## src/rtl/encoder_using_if.sv

```systemverilog
// Registered one-hot to binary encoder with enable, valid and error flags.
// Only an exact one-hot input encodes; zero and multi-hot inputs encode to index 0.
module encoder_using_if #(
  parameter int INPUT_LENGTH  = 16,
  parameter int OUTPUT_LENGTH = 4
) (
  input  logic                     clk,
  input  logic                     rst,
  output logic [OUTPUT_LENGTH-1:0] binary_out,
  input  logic [INPUT_LENGTH-1:0]  encoder_in,
  input  logic                     enable,
  output logic                     valid,
  output logic                     error
);

  localparam logic [INPUT_LENGTH-1:0] ONE_C = {{(INPUT_LENGTH-1){1'b0}}, 1'b1};

  logic [OUTPUT_LENGTH-1:0] index_s;
  logic                     hit_s;
  logic                     any_s;
  logic [OUTPUT_LENGTH-1:0] binary_next_s;
  logic                     valid_next_s;
  logic                     error_next_s;
  logic [OUTPUT_LENGTH-1:0] binary_r;
  logic                     valid_r;
  logic                     error_r;

  // Exact-match chain: at most one one-hot constant can equal the input.
  always_comb begin
    index_s = {OUTPUT_LENGTH{1'b0}};
    hit_s   = 1'b0;
    for (int i = 0; i < INPUT_LENGTH; i++) begin
      if (encoder_in == (ONE_C << i)) begin
        index_s = OUTPUT_LENGTH'(i);
        hit_s   = 1'b1;
      end else begin
        index_s = index_s;
        hit_s   = hit_s;
      end
    end
  end

  assign any_s = |encoder_in;

  // Next-value selection; a non-zero input that matched nothing has two or more bits set.
  always_comb begin
    binary_next_s = {OUTPUT_LENGTH{1'b0}};
    valid_next_s  = 1'b0;
    error_next_s  = 1'b0;
    if (!enable) begin
      binary_next_s = {OUTPUT_LENGTH{1'b0}};
      valid_next_s  = 1'b0;
      error_next_s  = 1'b0;
    end else if (hit_s) begin
      binary_next_s = index_s;
      valid_next_s  = 1'b1;
      error_next_s  = 1'b0;
    end else begin
      binary_next_s = {OUTPUT_LENGTH{1'b0}};
      valid_next_s  = 1'b0;
      error_next_s  = any_s;
    end
  end

  // Output registers, cleared asynchronously by rst.
  always_ff @(posedge clk or posedge rst) begin
    if (rst) begin
      binary_r <= {OUTPUT_LENGTH{1'b0}};
      valid_r  <= 1'b0;
      error_r  <= 1'b0;
    end else begin
      binary_r <= binary_next_s;
      valid_r  <= valid_next_s;
      error_r  <= error_next_s;
    end
  end

  assign binary_out = binary_r;
  assign valid      = valid_r;
  assign error      = error_r;

endmodule

```

## config.mk

```make
export PLATFORM = ihp-sg13g2
export DESIGN_NAME = encoder_using_if
export DESIGN_NICKNAME = d
export VERILOG_FILES = /design/src/rtl/encoder_using_if.sv
export SDC_FILE = /design/constraint.sdc
export NUM_CORES = 1
export LEC_CHECK = 0
export ABC_AREA = 1
export BUFFER_PORTS_ARGS = -buffer_cell sg13g2_buf_2
export CORE_AREA = 25 25 88 91
export DETAILED_ROUTE_END_ITERATION = 8
export DIE_AREA = 0 0 113 116
export PLACE_DENSITY = 0.59
export RECOVER_POWER = 25
export SKIP_CTS_REPAIR_TIMING = 1
export SYNTH_ARGS = -nofsm -noshare
export SYNTH_HDL_FRONTEND = slang
export SYNTH_SLANG_ARGS = --single-unit
```

## constraint.sdc

```tcl
create_clock -name clk -period 1.38 [get_ports clk]
set_input_delay 0.414 -clock clk [delete_from_list [all_inputs] [get_ports clk]]
set_output_delay 0.414 -clock clk [all_outputs]
set_load 0.05 [all_outputs]
```

# After elaboration in Yosys (flattened, before gate mapping)
# Index checks and enable logic that the tools add are counted.
[totals]
reg_bits = 6
out_inout_bits = 6
wordCells = 57
inputBits = 19
[classes]
muxes = 37
n_eq_ne = 16
n_reduce_logical = 1
[ops]
columns = ["op", "count"]
rows = [
  ["$mux 4", 16],
  ["$mux 1", 21],
  ["$eq 16x1->1 const B", 1],
  ["$eq 16x10->1 const B", 1],
  ["$eq 16x11->1 const B", 1],
  ["$eq 16x12->1 const B", 1],
  ["$eq 16x13->1 const B", 1],
  ["$eq 16x14->1 const B", 1],
  ["$eq 16x15->1 const B", 1],
  ["$eq 16x16->1 const B", 1],
  ["$eq 16x2->1 const B", 1],
  ["$eq 16x3->1 const B", 1],
  ["$eq 16x4->1 const B", 1],
  ["$eq 16x5->1 const B", 1],
  ["$eq 16x6->1 const B", 1],
  ["$eq 16x7->1 const B", 1],
  ["$eq 16x8->1 const B", 1],
  ["$eq 16x9->1 const B", 1],
  ["$reduce_or 16->1", 1],
]

# Longest topological paths before layout
# Gate-level depths: netlist of run 1.
[logic_depth]
depth_word = 19
depth_mapped = 9
mapped_depth_nobuf = 9

# Worst setup path before layout of run 1
# OpenSTA, ideal clock, no wires.
[synth_path]
kind = "in2reg"
start = "input encoder_in[12]"
end = "register valid_r, in the netlist valid"
setup_ps = 118
path_stages = 8
arrival_ps = 1017
slack_ps = 245
required_time_ps = 1262
path_buffers = 0
path_cell_list = "nor2_1 nand2_2 nor2_2 nand3_1 o21ai_1 nor2_1 nor2b_1 nor2b_2"
[synth_via]
elab_chain_cells = 19
word_cells_on_any_way = 34
cone_classes = "eq/ne (16); mux (18)"
[synth_lines]
columns = ["item", "line_no", "source"]
rows = [
  ["start, declared", "10", "input logic [INPUT_LENGTH-1:0] encoder_in,"],
  ["$eq 16x1->1", "33", "if (encoder_in == (ONE_C << i)) begin"],
  ["$mux 1 (15 in a row)", "33", ""],
  ["$mux 1 *", "33", ""],
  ["$mux 1 *", "54", "end else if (hit_s) begin"],
  ["$mux 1 *", "50", "if (!enable) begin"],
  ["net valid_next_s", "22", "logic valid_next_s;"],
  ["end signal, assigned", "73", "valid_r <= valid_next_s;"],
  ["end, declared", "25", "logic valid_r;"],
]
# The timed path passes the listed nets; every way through them passes the cells marked *.

# Final worst setup path of run 1
[layout_path]
start = "input encoder_in[11]"
end = "register valid_r, in the netlist valid"
# Same word-level chain as after synthesis.

==> results.yml, run 1 <==
floorplanning:
  initial_utilization: 0.266
  io_pins: 25
  dieArea_mm2: 0.0131
  die_w_um: 113
  core-area_mm2: 0.00401
  core.rowCount: 17
  die_h_um: 116
  tapCellCount: 0
drt:
  dr_wl_metal4_um: 4
  num_vias: 621
  drc: 0
  firstDrtPassIters: 3
  ant_nets: 0
  drt-wirelength-per-cell_um: 20.2
  drtIter0Drc: 34
  wl_metal2_mm: 1.48
  routed_wl_mm: 2.43
  routed-wl-metal3_um: 945
  vias_per_cell: 5.18
power_and_ir_drop:
  power_frac_seq: 0.621
  p_sw_frac: 0.194
  leakagePower_nw: 169
  power_density_mw_per_mm2: 289
  pwr-share-clk: 0.213
  switchingPower_mw: 0.0735
  combinationalPowerShare: 0.167
  vdd_drop_max_mv: 0.247
  p_int_mw: 0.306
logic_synthesis:
  synth_mux_area_frac: 0
  yosysSeqAreaShare: 0.276
  synth_xor_area_frac: 0.0408
  ys_ff_latch: 6
  synth-compound-area-share: 0.0595
  syn_nets: 112
  synthFlopType: "dfrbpq_1"
  synth.largest_area_cell: "dfrbpq_1"
  synth_cell_type_count: 20
  synth_comb_area_leader: "simple AND/OR/NAND/NOR gates"
  syn_area_per_cell_um2: 11.5
  synth_simple_gate_area_frac: 0.558
  syn_inst: 93
  synth_top_area_frac: 0.276
  syn_area_mm2: 0.00107
  synth_common_cells: "inv_1, nand2_1, nor2_1, nor2_2, nand3_1"
  synth_warnings: 1
  synth.area.top_cells: "dfrbpq_1, nor2_2, nand2_1"
hold_path:
  min_from: "enable"
  hold_path_class: "in -> reg"
placement:
  place_congestion: 0.527
  dp_slack_ns: 0.0418
  dp_hpwl_mm: 2.14
  port_buffers: 24
  postPlaceCellArea_mm2: 0.00128
cells_and_area:
  n_antenna_cell: 0
  final_area_mm2: 0.00131
  utilization: 0.327
  area_delta_synth_final_pct: 23.0
  finalNetCount: 141
  layout-drive-gt1-share: 0.358
critical_path:
  cp_max_fo: 8
  path_class: "in -> reg"
  critPathLaunch: "encoder_in[11]"
  cp-end-kind: "register"
  arrival_ns: 1.22
  critPathLaunchType: "primary input"
  crit_required_ns: 1.41
clock_network:
  cts_num_sinks: 6
  cts_max_path_buffers: 2
  cts_tree: "done"
  cts_buffers: 3
  path_clk_slew_ns: 0.04
  htreeDepth: 1
  cts-root-buf: "buf_2"
timing:
  setup_viol: 0
  period_share: 0.857
  finalHoldViolCount: 0
  totalNegativeSetupSlack_ns: 0
  fin_ws_ns: 0.197
  drv_fanout: 0
  worst_pin_slew_ns: 0.151
  maxSlewViolCount: 0
  max_freq_mhz: 845
  rsz0062_at_grt: "no"
  finalCriticalPeriod_ns: 1.18
  max_slew_margin: 0.940
flow_run:
  cap_viol_max_count: 0
global_routing:
  grt_max_degree: 9
  grt_overflow: 0
  groute.usage.overall: 0.0266
  antenna_found_initial: 0
  grt_first_pass_wirelength_mm: 3.81
  grt_pass1_vias: 643
status:
  status: "finished, final reports clean"
-- critical path, stage by stage --
cell and delay [ns]:
buf_2 0.07, nor2_2 0.09, nand2_2 0.08, nor2_2 0.15
nand3_1 0.15, o21ai_1 0.07, nor2_1 0.07, nor2b_1 0.08
nor2b_2 0.04
-- state kept, by name, summed over array words and instances (netlist names) --
name and count:
binary_out 4, error 1, valid 1
-- cells by family after synthesis --
family / after synthesis
simple gates: 64
buf+inv: 13
compound gates: 7
flops: 6
xor+xnor: 3
-- power by group through the flow --
stage	clock (mW)	combinational, mW	sequential [mW]
detailed placement	0	0.0631	0.238
global placement	0	0.0612	0.238
CTS	0.0802	0.0633	0.235
finish	0.0807	0.0632	0.235
floorplan	0	0.0290	0.240
global route	0.0895	0.0704	0.235
-- stage by stage --
step           std cells  power [mW]  hold WS [ns]
4_1_cts              120       0.379         0.437
3_3_place_gp         117       0.299         0.590
6_report             120       0.379         0.434
3_5_place_dp         117       0.301         0.589
5_1_grt              120       0.395         0.429
2_1_floorplan         93       0.269         0.514
-- cell type report --
type                            count  area [µm²]
Fill cell                         297        2700
Inverter                           13        70.8
Clock buffer                        3        27.2
Timing Repair Buffer               24         218
Sequential cell                     6         294
Multi-Input combinational cell     74         702
-- routing by layer --
layer	up-vias	track usage	part of all wire
Metal5	-	0	0
Metal2	259	0.0735	0.61
Metal4	0	0	0.0016
Metal1	360	-	-
Metal3	2	0.0367	0.39
-- cells in the final DEF (no fill, tap or decap), drive strengths merged, types with 2 or more instances in the layout --
cell     n
xor2     2
nor3     7
o21ai    2
a21oi    5
dfrbpq   6
nand2   17
nand3    8
buf     27
inv     13
nor2b    5
nor2    18
nand4    5
-- path summary, 6_finish.rpt --
path | to | slack, ns | cells past startpoint
max | valid | 0.20 | 9
min in group asynchronous | error | 0.58 | 2
min | valid | 0.43 | 2
max in group asynchronous | binary_out[1] | 0.78 | 2
Note: power is estimated with default switching activity, not from simulation.
==> run 2: changes to the inputs <==
--- a/config.mk
+++ b/config.mk
@@ -5,7 +5,6 @@
 export SDC_FILE = /design/constraint.sdc
 export NUM_CORES = 1
 export LEC_CHECK = 0
-export ABC_AREA = 1
 export BUFFER_PORTS_ARGS = -buffer_cell sg13g2_buf_2
 export CORE_AREA = 25 25 88 91
 export DETAILED_ROUTE_END_ITERATION = 8
==> results.yml, run 2 <==
floorplanning:
  initial_utilization: 0.264
  io_pins: 25
  tapCellCount: 0
  die_w_um: 113
  dieArea_mm2: 0.0131
  core.rowCount: 17
  die_h_um: 116
  core-area_mm2: 0.00401
cells_and_area:
  nFillCells: 289
  finalNetCount: 133
  largest_reg_flops: 4
  layout-drive-gt1-share: 0.313
  final_area_mm2: 0.00134
  n_antenna_cell: 0
  layout.cells.most_common: "buf_2"
  area_delta_synth_final_pct: 26.7
  final_cell_mix: "buf_2, nor2_1, o21ai_1, nand3_1, xor2_1"
drt:
  num_vias: 612
  drt-wirelength-per-cell_um: 21.2
  routed_wl_mm: 2.37
  drtIter0Drc: 48
  firstDrtPassIters: 4
  vias_per_cell: 5.46
  drc: 0
  ant_nets: 0
timing:
  finalCriticalPeriod_ns: 1.18
  totalNegativeSetupSlack_ns: 0
  max_freq_mhz: 846
  period_share: 0.856
  max_slew_margin: 0.897
  maxSlewViolCount: 0
  finalHoldViolCount: 0
  rsz0062_at_grt: "no"
  setup_viol: 0
  drv_fanout: 0
  worst_pin_slew_ns: 0.259
global_routing:
  grt_first_pass_wirelength_mm: 3.84
  antenna_found_initial: 0
  grt_overflow: 0
  grt_pass1_vias: 648
  groute.usage.overall: 0.0265
  grt_max_degree: 8
logic_synthesis:
  synth_common_cells: "nor2_1, nand3_1, o21ai_1"
  syn_area_mm2: 0.00106
  syn_area_per_cell_um2: 13.2
  synth_cell_type_count: 19
  synthFlopType: "dfrbpq_1"
  ys_ff_latch: 6
  syn_inst: 80
  yosysMostFrequentCell: "nor2_1"
  synth_warnings: 1
  synth_top_area_frac: 0.277
  syn_nets: 99
  synth.area.top_cells: "dfrbpq_1, xor2_1, nor2_1"
  synth.largest_area_cell: "dfrbpq_1"
  yosysSeqAreaShare: 0.277
critical_path:
  cp_max_fo: 7
  worstPathCellList: "buf_2 -> nor4_2 -> buf_2 -> and3_1 -> nand4_1 -> o21ai_1"
  critPathLaunchType: "primary input"
  crit_required_ns: 1.39
  crit_slowest_cell: "and3_1"
  cp_common_cell: "buf_2"
  arrival_ns: 1.20
  path_class: "in -> reg"
  cp-end-kind: "register"
  max_stage_delay_ns: 0.17
placement:
  postPlaceCellArea_mm2: 0.00132
  dp_hpwl_mm: 2.07
  port_buffers: 24
  place_congestion: 0.513
flow_run:
  cap_viol_max_count: 0
clock_network:
  path_clk_slew_ns: 0.03
  cts_tree: "done"
  cts_num_sinks: 6
  cts_buffers: 3
  cts_max_path_buffers: 2
  htreeDepth: 1
  cts-root-buf: "buf_2"
power_and_ir_drop:
  p_sw_frac: 0.207
  p_int_mw: 0.313
  vdd_drop_max_mv: 0.433
  switchingPower_mw: 0.0819
  power_density_mw_per_mm2: 295
  combinationalPowerShare: 0.204
  power_frac_seq: 0.595
  pwr-share-clk: 0.201
  leakagePower_nw: 168
hold_path:
  hold_path_class: "in -> reg"
status:
  status: "finished, final reports clean"
==> run 2: cell types whose count changed in the layout (fill, tap and decap cells not counted), moves of 6 or more <==
cell and change:
inv_1 -9, nand2_1 -8, nor2_2 -9, nor3_1 -6, o21ai_1 +7, xor2_1 +6
==> run 2: worst paths after layout <==
path	start	end	slack, ns	depth (start not counted)
worst max-delay path	encoder_in[0]	binary_out[0]	0.20	6
worst min-delay path	enable	error	0.44	2
max in group asynchronous	rst	binary_out[0]	0.78	2
min in group asynchronous	rst	binary_out[1]	0.58	2
==> run 2: worst max-delay path, delay by kind of cell <==
kind / cells / cell delay [ns]
buf+inv: 2 / 0.21
compound gates: 1 / 0.07
simple gates: 3 / 0.49
==> run 2: area by class of cell <==
cell class,count,area [µm²],share of cell area
sequential,6,294,0.219
multi-input combinational,70,744,0.554
clock buffer,3,27.2,0.0203
inverter,4,21.8,0.0162
timing repair buffer,29,256,0.191
==> run 2: metal layers <==
layer,share of wire,GRT usage,routed length (µm)
Metal3,0.51,0.0468,1200
Metal5,0,0,0
Metal2,0.48,0.0601,1150
Metal4,0.011,0,26
==> run 2: kinds of logic (layout without fill, tap and decap cells) <==
group	after synthesis	in the layout	share of synthesized area
AND/OR/NAND/NOR	45	45	0.425
buffers and inverters	4	36	0.0205
XOR/XNOR	9	9	0.123
AO/OA/AOI/OAI	16	16	0.154
flip-flops	6	6	0.277
==> run 2: metrics by stage <==
| stage | utilization | hold WS (ns) | setup slack [ns] | total power [mW] | cells |
|---|---|---|---|---|---|
| finish | 0.335 | 0.443 | 0.198 | 0.395 | 112 |
| global route | 0.335 | 0.437 | 0.123 | 0.416 | 112 |
| CTS | 0.335 | 0.443 | 0.185 | 0.397 | 112 |
| detailed placement | 0.328 | 0.595 | 0.0363 | 0.319 | 109 |
| global placement | 0.328 | 0.598 | 0.0520 | 0.318 | 109 |
| floorplan | - | 0.499 | 0.182 | 0.277 | 80 |
==> run 2: power by group through the flow <==
stage               sequential (mW)  combinational [mW]  clock [mW]
floorplan                     0.241              0.0362           0
global placement              0.238              0.0799           0
detailed placement            0.238              0.0808           0
CTS                           0.235              0.0809      0.0803
global route                  0.235              0.0917      0.0891
finish                        0.235              0.0806      0.0794
==> run 3: changes to the inputs <==
--- a/config.mk
+++ b/config.mk
@@ -9,6 +9,7 @@
 export CORE_AREA = 25 25 88 91
 export DETAILED_ROUTE_END_ITERATION = 8
 export DIE_AREA = 0 0 113 116
+export GPL_TIMING_DRIVEN = 0
 export PLACE_DENSITY = 0.59
 export RECOVER_POWER = 25
 export SKIP_CTS_REPAIR_TIMING = 1
==> results.yml, run 3 (same netlist as run 2, synthesis figures left out) <==
floorplanning:
  core.rowCount: 17
  die_h_um: 116
  dieArea_mm2: 0.0131
  initial_utilization: 0.264
  core-area_mm2: 0.00401
  tapCellCount: 0
  io_pins: 25
  die_w_um: 113
timing:
  maxSlewViolCount: 0
  period_share: 0.923
  max_slew_margin: 0.869
  totalNegativeSetupSlack_ns: 0
  worst_pin_slew_ns: 0.328
  drv_fanout: 0
  timing.hold.ws_ns: 0.445
  setup_viol: 0
  max_freq_mhz: 785
  rsz0062_at_grt: "no"
  fin_ws_ns: 0.106
  finalHoldViolCount: 0
  finalCriticalPeriod_ns: 1.27
drt:
  wl_metal2_mm: 1.27
  drc: 0
  drt-wirelength-per-cell_um: 23.0
  vias_per_cell: 5.80
  dr_wl_metal4_um: 20
  routed-wl-metal3_mm: 1.18
  num_vias: 621
  drtIter0Drc: 63
  routed_wl_mm: 2.47
  ant_nets: 0
  firstDrtPassIters: 4
  top_layer_used: "Metal4"
critical_path:
  crit_slowest_cell: "nor4_2"
  cp-end-kind: "register"
  cp_max_fo: 7
  arrival_ns: 1.31
  max_stage_delay_ns: 0.31
  critPathLaunchType: "primary input"
  crit_required_ns: 1.41
  path_class: "in -> reg"
  critPathLaunch: "encoder_in[5]"
  worstPathCellList: "buf_2 -> nor4_2 -> nand4_1 -> a21oi_2 -> nor4_2 -> and3_1"
  cp_common_cell: "nor4_2"
cells_and_area:
  layout-drive-gt1-share: 0.318
  area_delta_synth_final_pct: 23.1
  finalNonFillerCells: 107
  layout.cells.most_common: "buf_2"
  final_area_mm2: 0.00130
  final_cell_mix: "buf_2, nor2_1, o21ai_1, nand3_1, xor2_1"
  finalNetCount: 128
  largest_reg_flops: 4
  n_antenna_cell: 0
placement:
  place_congestion: 0.515
  dp_hpwl_mm: 2.14
  placed_cells_incl_taps: 104
  postPlaceCellArea_mm2: 0.00128
  dp_slack_ns: -0.0567
  port_buffers: 24
power_and_ir_drop:
  power_density_mw_per_mm2: 301
  leakagePower_nw: 170
  vdd_drop_max_mv: 0.353
clock_network:
  htreeDepth: 1
  cts-root-buf: "buf_2"
  cts_num_sinks: 6
  cts_tree: "done"
  cts_buffers: 3
  cts_max_path_buffers: 2
  path_clk_slew_ns: 0.04
flow_run:
  cap_viol_max_count: 0
global_routing:
  grt_first_pass_wirelength_mm: 4.11
  antenna_found_initial: 0
  grt_max_degree: 9
  groute.usage.overall: 0.0281
  grt_overflow: 0
  grt_pass1_vias: 669
hold_path:
  min_from: "enable"
  worstHoldEndpoint: "binary_out[3]"
  hold_path_class: "in -> reg"
  min_path_cells: 3
status:
  status: "finished, final reports clean"
[run 3: final cells by class]
class                           instances  area, µm²
Fill cell                             289       2710
Multi-Input combinational cell         70        744
Sequential cell                         6        294
Timing Repair Buffer                   24        218
Clock buffer                            3       27.2
Inverter                                4       21.8
[run 3: per-stage QoR]
stage	util	total power, mW
6_report	0.325	0.392
5_1_grt	0.325	0.413
4_1_cts	0.325	0.395
3_5_place_dp	0.319	0.318
3_3_place_gp	0.319	0.315
2_1_floorplan	-	0.277
[run 3: report_power, final]
part,internal [mW],switching (mW),total (mW)
Combinational,0.0338,0.0460,0.0798
Clock,0.0425,0.0343,0.0770
Sequential,0.235,0.000193,0.236
[run 3: worst max-delay path by stage]
stage | end | slack (ns) | cells past startpoint
after floorplan | error | 0.18 | 5
after global placement | error | -0.03 | 6
after detailed placement | error | -0.06 | 6
after CTS | error | 0.1 | 6
after global routing | binary_out[0] | 0.04 | 5
final | error | 0.11 | 6
[run 3: critical path: cells and delay by family]
family | cells | cell delay [ns]
simple gates | 4 | 0.67
buf+inv | 1 | 0.08
compound gates | 1 | 0.14
[run 3: layer usage]
metal,vias to the layer above,track usage
Metal4,0,0
Metal3,9,0.0459
Metal5,-,0
Metal2,269,0.0686
Metal1,343,-
